===== config.mk =====
export PLATFORM = ihp-sg13g2
export DESIGN_NAME = serial_subtractor
export DESIGN_NICKNAME = d
export VERILOG_FILES = /design/src/rtl/dsd_pkg.sv /design/src/rtl/subtractor_slice.sv /design/src/rtl/serial_subtractor.sv
export SDC_FILE = /design/constraint.sdc
export NUM_CORES = 1
export LEC_CHECK = 0
export BUFFER_PORTS_ARGS = -buffer_cell sg13g2_buf_4
export CAP_MARGIN = 20
export CORE_AREA = 18 18 113 153
export DETAILED_ROUTE_END_ITERATION = 16
export DIE_AREA = 0 0 131 171
export SLEW_MARGIN = 20
export SYNTH_ARGS = -nofsm -noshare
export SYNTH_HDL_FRONTEND = slang
export SYNTH_HIERARCHICAL = 1
export SYNTH_SLANG_ARGS = --single-unit
export TNS_END_PERCENT = 1

===== constraint.sdc =====
create_clock -name clk -period 1.35 [get_ports clk]
set_clock_uncertainty 0.1 [all_clocks]
set_input_delay 0.27 -clock clk [delete_from_list [all_inputs] [get_ports clk]]
set_output_delay 0.27 -clock clk [all_outputs]
set_load 0.1 [all_outputs]

===== src/rtl/dsd_pkg.sv =====
// Shared definitions for the serial datapath blocks: FSM state type and
// a counter-sizing helper.
package dsd_pkg;

   typedef enum logic {
      S_IDLE = 1'b0,
      S_RUN  = 1'b1
   } state_t;

   // Ceiling log2; returns 0 for v <= 1 so callers add their own headroom bit.
   function automatic int unsigned clog2_safe(input int unsigned v);
      int unsigned r;
      r = 0;
      while ((32'd1 << r) < v) begin
         r = r + 1;
      end
      return r;
   endfunction

endpackage


===== src/rtl/subtractor_slice.sv =====
// Combinational ripple of SLICE full subtractors: d = x - y - bin, bout = final borrow.
module subtractor_slice #(
   parameter int unsigned SLICE = 1
) (
   input  logic [SLICE-1:0] x,
   input  logic [SLICE-1:0] y,
   input  logic             bin,
   output logic [SLICE-1:0] d,
   output logic             bout
);

   logic [SLICE:0] c;

   always_comb begin
      c    = '0;
      d    = '0;
      c[0] = bin;
      for (int unsigned i = 0; i < SLICE; i++) begin
         d[i]   = x[i] ^ y[i] ^ c[i];
         c[i+1] = (~x[i] & y[i]) | (~(x[i] ^ y[i]) & c[i]);
      end
      bout = c[SLICE];
   end

endmodule


===== src/rtl/serial_subtractor.sv =====
// Multi-cycle subtractor: diff = a - b - borrow_in, SLICE bits per cycle, LSB first,
// with start/busy/done handshake, unsigned borrow and signed overflow reporting.
module serial_subtractor
   import dsd_pkg::*;
#(
   parameter int unsigned WIDTH = 8,
   parameter int unsigned SLICE = 1
) (
   input  logic             clk,
   input  logic             rst,
   input  logic             start,
   input  logic [WIDTH-1:0] a,
   input  logic [WIDTH-1:0] b,
   input  logic             borrow_in,
   output logic             busy,
   output logic             done,
   output logic [WIDTH-1:0] diff,
   output logic             borrow_out,
   output logic             ovf
);

   localparam int unsigned N  = WIDTH / SLICE;
   localparam int unsigned CW = clog2_safe(N) + 1;

   if (WIDTH < 2 || (WIDTH % SLICE) != 0) begin : g_bad_params
      $error("serial_subtractor: WIDTH must be >= 2 and a multiple of SLICE");
   end

   state_t           state_q, state_d;
   logic [CW-1:0]    count_q, count_d;
   logic [WIDTH-1:0] a_sh_q, a_sh_d;
   logic [WIDTH-1:0] b_sh_q, b_sh_d;
   logic [WIDTH-1:0] res_q, res_d;
   logic [WIDTH-1:0] diff_q, diff_d;
   logic             borrow_q, borrow_d;
   logic             a_msb_q, a_msb_d;
   logic             b_msb_q, b_msb_d;
   logic             done_q, done_d;
   logic             borrow_out_q, borrow_out_d;
   logic             ovf_q, ovf_d;

   logic [SLICE-1:0] sl_d;
   logic             sl_bout;
   logic             last;

   subtractor_slice #(.SLICE(SLICE)) u_slice (
      .x   (a_sh_q[SLICE-1:0]),
      .y   (b_sh_q[SLICE-1:0]),
      .bin (borrow_q),
      .d   (sl_d),
      .bout(sl_bout)
   );

   assign last = (count_q == CW'(N - 1));

   always_ff @(posedge clk) begin
      if (rst) begin
         state_q      <= S_IDLE;
         count_q      <= '0;
         a_sh_q       <= '0;
         b_sh_q       <= '0;
         res_q        <= '0;
         diff_q       <= '0;
         borrow_q     <= 1'b0;
         a_msb_q      <= 1'b0;
         b_msb_q      <= 1'b0;
         done_q       <= 1'b0;
         borrow_out_q <= 1'b0;
         ovf_q        <= 1'b0;
      end else begin
         state_q      <= state_d;
         count_q      <= count_d;
         a_sh_q       <= a_sh_d;
         b_sh_q       <= b_sh_d;
         res_q        <= res_d;
         diff_q       <= diff_d;
         borrow_q     <= borrow_d;
         a_msb_q      <= a_msb_d;
         b_msb_q      <= b_msb_d;
         done_q       <= done_d;
         borrow_out_q <= borrow_out_d;
         ovf_q        <= ovf_d;
      end
   end

   always_comb begin
      state_d = state_q;
      case (state_q)
         S_IDLE:  if (start) state_d = S_RUN;
         S_RUN:   if (last)  state_d = S_IDLE;
         default: state_d = S_IDLE;
      endcase
   end

   always_comb begin
      count_d      = count_q;
      a_sh_d       = a_sh_q;
      b_sh_d       = b_sh_q;
      res_d        = res_q;
      diff_d       = diff_q;
      borrow_d     = borrow_q;
      a_msb_d      = a_msb_q;
      b_msb_d      = b_msb_q;
      done_d       = 1'b0;
      borrow_out_d = borrow_out_q;
      ovf_d        = ovf_q;
      if (state_q == S_IDLE && start) begin
         a_sh_d   = a;
         b_sh_d   = b;
         borrow_d = borrow_in;
         a_msb_d  = a[WIDTH-1];
         b_msb_d  = b[WIDTH-1];
         count_d  = '0;
      end else if (state_q == S_RUN) begin
         // Operand MSBs are kept aside because the shift registers drain them.
         a_sh_d   = a_sh_q >> SLICE;
         b_sh_d   = b_sh_q >> SLICE;
         res_d    = (res_q >> SLICE) | (WIDTH'(sl_d) << (WIDTH - SLICE));
         borrow_d = sl_bout;
         count_d  = count_q + CW'(1);
         if (last) begin
            diff_d       = res_d;
            borrow_out_d = sl_bout;
            ovf_d        = (a_msb_q != b_msb_q) && (res_d[WIDTH-1] != a_msb_q);
            done_d       = 1'b1;
         end
      end
   end

   always_comb begin
      busy       = (state_q == S_RUN);
      done       = done_q;
      diff       = diff_q;
      borrow_out = borrow_out_q;
      ovf        = ovf_q;
   end

endmodule

==> qor.csv, run 1 <==
stage,metric,value,unit
floorplan,placement_rows,35,
timing,fanout_violations,0,
final_layout,final_core_util,36.8,%
detailed_routing,routedWlPerCell,19.5,um
critical_path,required,0.98,ns
timing,finalHoldViolCount,0,
logic_synthesis,seq_area_frac_synth,56.3,%
timing,setup_ws,0.132,ns
placement,dp_slack,0.221,ns
final_layout,drive_above_1_share,14.6,%
power,p_int,2.11,mW
global_route,antenna_found_initial,0,
global_route,globalRouteTotalUtil,4.00,%
cts,clock_latency,0.23,ns
floorplan,ios,32,
floorplan,core,12500,um^2
placement,dp_cells,287,
logic_synthesis,synthCells,208,
power,p_comb_share,8.8,%
placement,gp_congestion,0.476,
timing,setup_viol,0,
timing,tightest_slew,0.199,ns
detailed_routing,drt_first_pass_iters,4,
detailed_routing,drtIter0Drc,80,
critical_path,cp.arrival,0.85,ns
final_layout,n_antenna_cell,0,
critical_path,end_kind,output port,
floorplan,die_y,171,um
placement,port_buffers,31,
logic_synthesis,avgSynthCellArea,17.6,um^2
floorplan,start_util,29.2,%
detailed_routing,drc,0,
floorplan,die_w,131,um
critical_path,start_kind,register,
run,max_cap_viol_count,0,
timing,max_freq,821,MHz
critical_path,crit_fanout,8,
power,p_total,2.52,mW
detailed_routing,viasPerCell,4.92,
power,irDropWorstVdd,3.57,mV
worst_hold_path,hold_class,primary input to register,
power,pwr-share-clk,21.4,%
power,power.leakage,511,nW
global_route,grt_pass1_wl,9630,um
power,switching_power,408,uW
cts,cts_root_buf,buf_4,
run_status,status,"complete, no violations",
logic_synthesis,synth_top_flop_cell,dfrbpq_1,
cts,h-tree-depth,3,
power,swShare,16.2,%
logic_synthesis,yosysTopAreaCell,dfrbpq_1,
logic_synthesis,yosys_warnings,4,
critical_path,critPathKind,register to output port,
logic_synthesis,ys_ff_latch,42,
detailed_routing,wirelength,5900,um
logic_synthesis,netlist_top_cells_area,"dfrbpq_1 56%, mux2_1 7.9%, o21ai_1 6.7%, nand2b_1 6.2%, nor2_1 4.4%",
final_layout,final_cells,302,
cts,cts.sinks,42,
cts,cts_buffer_depth,2,
power,seqPwrFrac,69.8,%
logic_synthesis,ys_types,22,
logic_synthesis,synth_top_area_share,56.3,%
cts,path_clk_slew,0.04,ns
global_route,global_route.overflow_total,0,
timing,grt_setup_unrepaired,no,
detailed_routing,drtAntennaViolNets,0,
logic_synthesis,syn_area,3660,um^2
cts,numCtsBuffers,9,
final_layout,area_delta_synth_final,25.8,%
detailed_routing,vias,1486,
floorplan,nWellTaps,0,
power,p_per_area,548,nW/um^2
global_route,grt_pass1_vias,1576,
cts,cts_tree,done,
timing,min_period,1.22,ns
global_route,grt_max_degree,9,
timing,relSlewSlack,92.1,%
floorplan,die-area,22400,um^2
placement,dp_hpwl,4610,um
timing,drv_slew,0,
timing,fin_tns_setup,0,ns
timing,period_share,90.2,%
final_layout,nets,318,
==> placed cells by master, fill, tap and decap left out, types with 2 or more instances in the layout <==
master / Yosys / final
a21oi_1: 11 / 11
buf_1: 6 / 17
buf_2: 5 / 3
buf_4: 1 / 39
dfrbpq_1: 42 / 42
inv_1: 11 / 17
mux2_1: 16 / 16
nand2_1: 12 / 12
nand2b_1: 25 / 25
nand3_1: 10 / 10
nor2_1: 22 / 22
nor2b_1: 5 / 5
nor3_1: 3 / 3
o21ai_1: 27 / 27
tiehi: 1 / 42
xnor2_1: 4 / 4
xor2_1: 2 / 2
==> flip-flops by register name (all words and copies together), names as in the netlist <==
| register | cells |
|---|---|
| diff | 8 |
| a_sh_q | 8 |
| borrow_out | 1 |
| b_msb_q | 1 |
| done | 1 |
| borrow_q | 1 |
| res_q | 7 |
| b_sh_q | 8 |
| count_q | 4 |
| busy | 1 |
| a_msb_q | 1 |
| ovf | 1 |
==> cells by family after synthesis <==
logic type      share of synthesized area [%]
xor+xnor                                 2.38
flops                                    56.3
simple gates                             18.7
buf+inv                                  5.11
other cells                             0.199
mux                                      7.94
compound gates                           9.43
==> critical path, stage by stage, from the launching register on <==
cell and delay, ns:
dfrbpq_1 0.23, buf_2 0.14, buf_2 0.13, buf_8 0.12
==> final timing paths <==
path / from / cells past startpoint / slack, ns / end
hold reg to reg: res_q[1] / 2 / 0.20 / diff[0]
setup / recovery: busy / 3 / 0.13 / busy
hold / removal: b[7] / 3 / 0.11 / b_msb_q
setup reg to reg: count_q[0] / 4 / 0.24 / diff[2]
==> power groups by stage <==
stage	clock network (mW)	logic (mW)	registers [mW]
6_report	0.539	0.222	1.76
5_1_grt	0.619	0.247	1.76
4_1_cts	0.571	0.221	1.76
3_5_place_dp	0	0.218	1.78
3_3_place_gp	0	0.216	1.78
2_1_floorplan	0	0.154	1.78
==> cell type report <==
cell class | count | area [um^2]
repair buffers | 51 | 610
tie cells | 42 | 305
clock buffers | 9 | 131
clock inverters | 6 | 32.7
fillers | 821 | 7910
flip-flops and latches | 42 | 2060
inverters | 11 | 59.9
multi-input cells | 141 | 1400
==> per-layer routing <==
metal | wire length, um | share of wire (%) | GRT usage, % | up-vias
Metal5 | 0 | 0 | 0 | -
Metal4 | 107 | 1.8 | 0.151 | 0
Metal3 | 2550 | 43 | 6.02 | 24
Metal2 | 3240 | 55 | 10.5 | 606
Metal1 | - | - | - | 856
==> metrics by stage <==
step	hold WS, ns	area [um^2]
global route	0.0890	4600
floorplan	0.167	3950
finish	0.110	4600
detailed placement	0.188	4420
CTS	0.0948	4600
global placement	0.188	4420
==> cell usage after synthesis (2+ instances only) <==
| master | count |
|---|---|
| dfrbpq_1 | 42 |
| o21ai_1 | 27 |
| nand2b_1 | 25 |
| nor2_1 | 22 |
| mux2_1 | 16 |
| nand2_1 | 12 |
| a21oi_1 | 11 |
| inv_1 | 11 |
| nand3_1 | 10 |
| buf_1 | 6 |
| buf_2 | 5 |
| nor2b_1 | 5 |
| xnor2_1 | 4 |
| nor3_1 | 3 |
| xor2_1 | 2 |
==> repair_timing <==
item                                    in CTS  in global routing
endpoints found under the setup margin       1                  1
setup buffers                                0                  0
hold buffers                                 0                  0
resized for setup                            1                  2
No activity file was read; power rests on OpenSTA's default activity.
==> inputs of run 2 (changes only) <==
SYNTH_HIERARCHICAL = default   (was 1)
==> run 2 against run 1 <==
  * Global-route usage up 0.23 points
  * Total power down 1.7%
  * Sequential share of layout area up 0.48 points
  * Maximum frequency down 0.62%
  * Critical endpoint unchanged
==> qor.csv, run 2 <==
stage,metric,value,unit,change
logic_synthesis,yosysMostFrequentCell,nand2_1,,
logic_synthesis,synth_top_flop_cell,dfrbpq_1,,
power,swShare,16.2,%,+0.024 points
worst_hold_path,hold_class,primary input to register,,
power,p_per_area,545,nW/um^2,-0.60%
power,power.leakage,516,nW,+0.84%
placement,dp_slack,0.276,ns,+0.0549 ns
timing,relSlewSlack,92.2,%,+0.16 points
global_route,global_route.overflow_total,0,,unchanged
run,max_cap_viol_count,0,,unchanged
logic_synthesis,seq_area_frac_synth,56.0,%,-0.28 points
global_route,grt_pass1_vias,1568,,-0.51%
critical_path,rr_worst_depth,4,,unchanged
timing,period_share,90.8,%,+0.56 points
detailed_routing,routedWlPerCell,20.8,um,+6.2%
floorplan,die-area,22400,um^2,unchanged
detailed_routing,drtIter0Drc,78,,-2.5%
critical_path,crit_fanout,7,,-1
placement,port_buffers,31,,unchanged
worst_hold_path,holdPathStages,3,,unchanged
critical_path,r2r_setup_slack,0.25,ns,about the same
critical_path,end_kind,output port,,
logic_synthesis,yosysTopAreaCell,dfrbpq_1,,
power,p_total,2.48,mW,-1.7%
placement,dp_hpwl,4910,um,+6.4%
worst_hold_path,worstHoldStart,b[7],,
detailed_routing,drc,0,,unchanged
timing,drv_slew,0,,unchanged
logic_synthesis,netlist_top_cells_area,"dfrbpq_1 56%, nand2_1 11%, a21oi_1 7.9%, mux2_1 7.9%, o21ai_1 2.7%",,
detailed_routing,wirelength,6270,um,+6.2%
logic_synthesis,syn_area,3670,um^2,+0.50%
logic_synthesis,synth_compound_area_share,11.0,%,+1.5 points
logic_synthesis,synthMuxAreaShare,7.90,%,-0.039 points
timing,tightest_slew,0.195,ns,-0.00393 ns
logic_synthesis,synth_comb_area_leader,simple AND/OR/NAND/NOR gates,,
floorplan,placement_rows,35,,unchanged
final_layout,layout_common_cells,"54 x nand2_1, 42 x dfrbpq_1, 42 x tiehi, 40 x buf_4, 32 x a21oi_1",,
timing,setup_viol,0,,unchanged
timing,grt_setup_unrepaired,no,,
global_route,grt_pass1_wl,10100,um,+4.4%
critical_path,cp.arrival,0.86,ns,about the same
logic_synthesis,synth_xor_area_share,1.98,%,-0.41 points
floorplan,die_w,131,um,unchanged
global_route,antenna_found_initial,0,,unchanged
timing,fanout_violations,0,,unchanged
power,pwr-share-clk,21.9,%,+0.5 points
cts,path_clk_slew,0.04,ns,about the same
timing,fin_tns_setup,0,ns,unchanged
run_status,status,"complete, no violations",,
timing,max_freq,816,MHz,-0.62%
cts,cts_root_buf,buf_4,,
detailed_routing,vias,1512,,+1.7%
logic_synthesis,synth-simple-area-share,16.8,%,-1.9 points
cts,h-tree-depth,3,,unchanged
floorplan,ios,32,,unchanged
logic_synthesis,ys_types,24,,+9.1%
logic_synthesis,synth_top_area_share,56.0,%,-0.28 points
cts,numCtsBuffers,9,,unchanged
global_route,grt_max_degree,9,,unchanged
cts,clock_latency,0.23,ns,about the same
power,p_int,2.08,mW,-1.7%
floorplan,nWellTaps,0,,unchanged
critical_path,start_kind,register,,
floorplan,start_util,29.4,%,+0.15 points
cts,cts_tree,done,,
cts,cts.sinks,42,,unchanged
detailed_routing,drt_first_pass_iters,4,,unchanged
logic_synthesis,synthTopCellsByCount,"54 x nand2_1, 42 x dfrbpq_1, 32 x a21oi_1",,
worst_hold_path,worstHoldEndpoint,b_msb_q,,
detailed_routing,drtAntennaViolNets,0,,unchanged
timing,finalHoldViolCount,0,,unchanged
critical_path,required,0.98,ns,about the same
logic_synthesis,ys_ff_latch,42,,unchanged
placement,gp_congestion,0.481,,+1.1%
timing,min_period,1.23,ns,+0.00754 ns
floorplan,die_y,171,um,unchanged
timing,setup_ws,0.125,ns,-0.00755 ns
final_layout,area_delta_synth_final,23.9,%,
cts,cts_hold_buf,0,,unchanged
final_layout,final_common_cell,nand2_1,,
logic_synthesis,avgSynthCellArea,17.4,um^2,-0.93%
detailed_routing,viasPerCell,5.01,,+1.7%
final_layout,n_antenna_cell,0,,unchanged
cts,ctsResizeCount,0,,-1
global_route,globalRouteTotalUtil,4.24,%,+0.23 points
final_layout,drive_above_1_share,14.9,%,+0.33 points
final_layout,nFillCells,816,,-0.61%
logic_synthesis,yosys_warnings,1,,-3
final_layout,nets,318,,unchanged
critical_path,critPathKind,register to output port,,
floorplan,core,12500,um^2,unchanged
power,irDropWorstVdd,4.42,mV,+24%
critical_path,r2r-start,count_q[0],,
cts,cts_setup_buffers,0,,unchanged
logic_synthesis,synthCells,211,,+1.4%
power,seqPwrFrac,70.4,%,+0.6 points
power,p_comb_share,7.8,%,-1.0 points
power,switching_power,402,uW,-1.5%
cts,cts_buffer_depth,2,,unchanged
critical_path,worst_r2r_endpoint,diff[5],,
==> run 2: cell types whose count changed in the layout (fill, tap and decap cells not counted), sizes merged, moves of 2 or more <==
cell	before	now
a21oi	11	32
o21ai	27	11
buf	60	58
and2	0	3
nand2b	25	4
nor2	23	7
nand3	10	3
nand2	12	54
==> run 2: how the worst max path moves through the flow <==
stage	from	end	slack [ns]	depth (start not counted)
after floorplan	busy	borrow_out	0.09	5
after global placement	borrow_q	ovf	0.29	4
after detailed placement	count_q[0]	diff[5]	0.28	4
after CTS	busy	busy	0.10	2
after global routing	busy	busy	0.03	2
final	busy	busy	0.12	2
==> run 2: area by class of cell <==
class                           count  area (um^2)  area share, %
Tie cell                           42          305           6.70
Inverter                           10         58.1           1.28
Timing Repair Buffer               49          584           12.8
Sequential cell                    42         2060           45.2
Clock buffer                        9          131           2.87
Clock inverter                      6         32.7          0.718
Multi-Input combinational cell    144         1380           30.4
==> run 2: metal layers <==
metal / part of all wire, % / wire [um] / vias to the layer above / global-route usage (%)
Metal1: - / - / 855 / -
Metal2: 56 / 3530 / 637 / 11.5
Metal3: 42 / 2600 / 18 / 6.09
Metal4: 2.0 / 127 / 2 / 0.108
Metal5: 0.064 / 4 / - / 0
==> run 2: stage by stage <==
step                      hold slack, ns  instances  utilization (%)  cell area [um^2]
after floorplan                    0.173        252                -              3970
after global placement             0.176        287             35.1              4390
after detailed placement           0.180        287             35.1              4390
after CTS                          0.104        302             36.4              4550
after global routing               0.101        302             36.4              4550
final                              0.116        302             36.4              4550
==> run 2: cells by family after synthesis <==
kind of cell,Yosys count
AOI/OAI and AO/OA,44
xor gates and xnor gates,5
buffers and inverters,24
DFF,42
muxes,16
other,1
and+or+nand+nor,79
==> run 2: worst max-delay path: stages, from the launching register on <==
cell      delay [ns]
dfrbpq_1        0.22
buf_1           0.18
buf_4           0.22
==> run 2: power by group through the flow <==
stage / clock [mW] / sequential [mW] / combinational, mW
finish: 0.543 / 1.75 / 0.192
global route: 0.626 / 1.75 / 0.215
CTS: 0.572 / 1.74 / 0.193
detailed placement: 0 / 1.77 / 0.192
global placement: 0 / 1.77 / 0.191
floorplan: 0 / 1.77 / 0.132
==> inputs of run 3 (changes only) <==
BUFFER_PORTS_ARGS = default   (was -buffer_cell sg13g2_buf_4)
CTS_CLUSTER_SIZE = 5   (was default)
DONT_BUFFER_PORTS = 1   (was default)
PLACE_DENSITY_LB_ADDON = 0.05   (was default)
==> run 3 against run 2 <==
  * The flow now finishes with violations (fanout limit)
  * Total power shrank 1.3%
  * Worst hold slack worse by 0.073 ns
  * Global-route usage is 0.21 points higher
  * Core utilization fell by 3.0 points
  * Maximum frequency grew 12%
  * Highest routed layer is now Metal4
==> qor.csv, run 3 (synthesis gave the netlist of run 2 again) <==
stage,metric,value,unit,change
floorplan,start_util,29.4,%,unchanged
cts,path_clk_slew,0.04,ns,about the same
run_status,violations,fanout limit,,
timing,relSlewSlack,82.2,%,-10 points
timing,fanout_violations,2,,+2
critical_path,crit_slowest_cell,buf_2,,
timing,min_period,1.10,ns,-0.130 ns
global_route,grt_max_degree,25,,+16
cts,cts_tree,done,,
final_layout,seqCellArea,2060,um^2,unchanged
run,max_cap_viol_count,0,,unchanged
placement,gp_congestion,0.471,,-2.0%
floorplan,placement_rows,35,,unchanged
floorplan,die_w,131,um,unchanged
critical_path,required,0.98,ns,about the same
critical_path,crit_fanout,7,,unchanged
cts,clock_latency,0.23,ns,about the same
detailed_routing,metal4WireLength,4,um,-97%
detailed_routing,drt_first_pass_iters,4,,unchanged
critical_path,critPathKind,register to output port,,
detailed_routing,drtIter0Drc,94,,+21%
critical_path,end_kind,output port,,
detailed_routing,drc,0,,unchanged
run_status,status,"finished, violations left",,
floorplan,nWellTaps,0,,unchanged
timing,hold-worst-slack,0.0433,ns,-0.0730 ns
detailed_routing,wirelength,6450,um,+2.9%
detailed_routing,wirelength_metal2,3750,um,+6.3%
detailed_routing,metal3_length,2690,um,+3.3%
cts,cts_buffer_depth,2,,unchanged
final_layout,multi_input_area,1380,um^2,unchanged
placement,dp_hpwl,4670,um,-4.8%
final_layout,fin_area,4170,um^2,-8.3%
detailed_routing,viasPerCell,5.05,,+0.81%
critical_path,r2r_setup_slack,0.29,ns,+0.04 ns
timing,finalHoldViolCount,0,,unchanged
detailed_routing,routedWlPerCell,23.4,um,+13%
critical_path,rr_worst_depth,4,,unchanged
detailed_routing,vias,1388,,-8.2%
global_route,grt_pass1_vias,1547,,-1.3%
global_route,antenna_found_initial,0,,unchanged
timing,grt_setup_unrepaired,no,,
critical_path,path_depth,1,,-1
cts,cts_root_buf,buf_4,,
timing,period_share,81.2,%,-9.6 points
cts,numCtsBuffers,9,,unchanged
power,p_per_area,587,nW/um^2,+7.7%
worst_hold_path,holdPathStages,2,,-1
critical_path,path_cells,buf_2,,
power,p_total,2.45,mW,-1.3%
detailed_routing,drtAntennaViolNets,0,,unchanged
final_layout,nFillCells,838,,+2.7%
final_layout,nets,291,,-8.5%
timing,drv_slew,0,,unchanged
global_route,globalRouteTotalUtil,4.44,%,+0.21 points
final_layout,layout_common_cells,"54 x nand2_1, 42 x dfrbpq_1, 42 x tiehi, 32 x a21oi_1, 16 x mux2_1",,
floorplan,die-area,22400,um^2,unchanged
critical_path,cp.arrival,0.73,ns,-0.13 ns
floorplan,die_y,171,um,unchanged
floorplan,ios,32,,unchanged
final_layout,n_antenna_cell,0,,unchanged
final_layout,area_delta_synth_final,13.5,%,
cts,ctsResizeCount,0,,unchanged
cts,cts.sinks,42,,unchanged
final_layout,drive_above_1_share,8.00,%,-6.9 points
timing,tightest_slew,0.447,ns,+0.252 ns
critical_path,cp_num_buf_inv,1,,-1
global_route,grt_pass1_wl,10200,um,+1.7%
placement,placed_area,3950,um^2,-9.9%
global_route,global_route.overflow_total,0,,unchanged
critical_path,critPathMaxStageDelay,0.25,ns,+0.03 ns
worst_hold_path,hold_class,primary input to register,,
critical_path,crit_family,buffers and inverters,,
power,power.leakage,529,nW,+2.6%
final_layout,final_common_cell,nand2_1,,
cts,h-tree-depth,3,,unchanged
placement,port_buffers,0,,-100%
timing,setup_viol,0,,unchanged
power,irDropWorstVdd,4.08,mV,-7.6%
timing,max_freq,913,MHz,+12%
floorplan,core,12500,um^2,unchanged
timing,fin_tns_setup,0,ns,unchanged
critical_path,start_kind,register,,
-- run 3: changes by cell type in the layout (fill, tap and decap cells not counted) --
cell	before	now
buf_4	40	9
buf_2	2	10
buf_1	16	9
dlygate4sd3_1	0	3
-- run 3: final timing paths --
check	to	startpoint
worst max-delay path	busy	busy
worst min-delay path	b_msb_q	b[7]
worst max register to register	ovf	a_sh_q[0]
worst min register to register	diff[1]	diff[1]
-- run 3: worst reg2reg max path, delay by kind of cell (launching register included) --
family | cells | stage delay (ns)
flops | 1 | 0.22
mux | 1 | 0.21
xor+xnor | 2 | 0.30
compound gates | 1 | 0.08
-- run 3: area by class of cell --
class / instances / area share, %
flip-flops and latches: 42 / 49.3
clock inverters: 6 / 0.783
inverters: 10 / 1.39
repair buffers: 22 / 4.92
clock buffers: 9 / 3.13
tie cells: 42 / 7.31
multi-input cells: 144 / 33.1
-- run 3: through the flow --
stage / std cells / util [%] / setup slack [ns]
finish: 275 / 33.3 / 0.254
global route: 275 / 33.3 / 0.174
CTS: 272 / 33.0 / 0.227
detailed placement: 256 / 31.6 / 0.279
global placement: 256 / 31.6 / 0.283
floorplan: 252 / - / 0.0917
-- run 3: routing by layer --
metal   part of all wire (%)  vias to the layer above  GRT usage, %
Metal2                    58                      579          12.1
Metal5                     0                        -             0
Metal4                 0.062                        0             0
Metal3                    42                        2          6.48
Metal1                     -                      807             -
-- run 3: timing repair --
| item | 4_1_cts | 5_1_grt |
|---|---|---|
| setup buffers | 0 | 0 |
| hold endpoints to repair | 9 | 10 |
| hold buffers | 1 | 2 |
-- run 3: where the power goes --
part           switching, mW  internal (mW)
clock network          0.291          0.258
registers             0.0177           1.73
logic                 0.0856         0.0684
total                  0.394           2.05
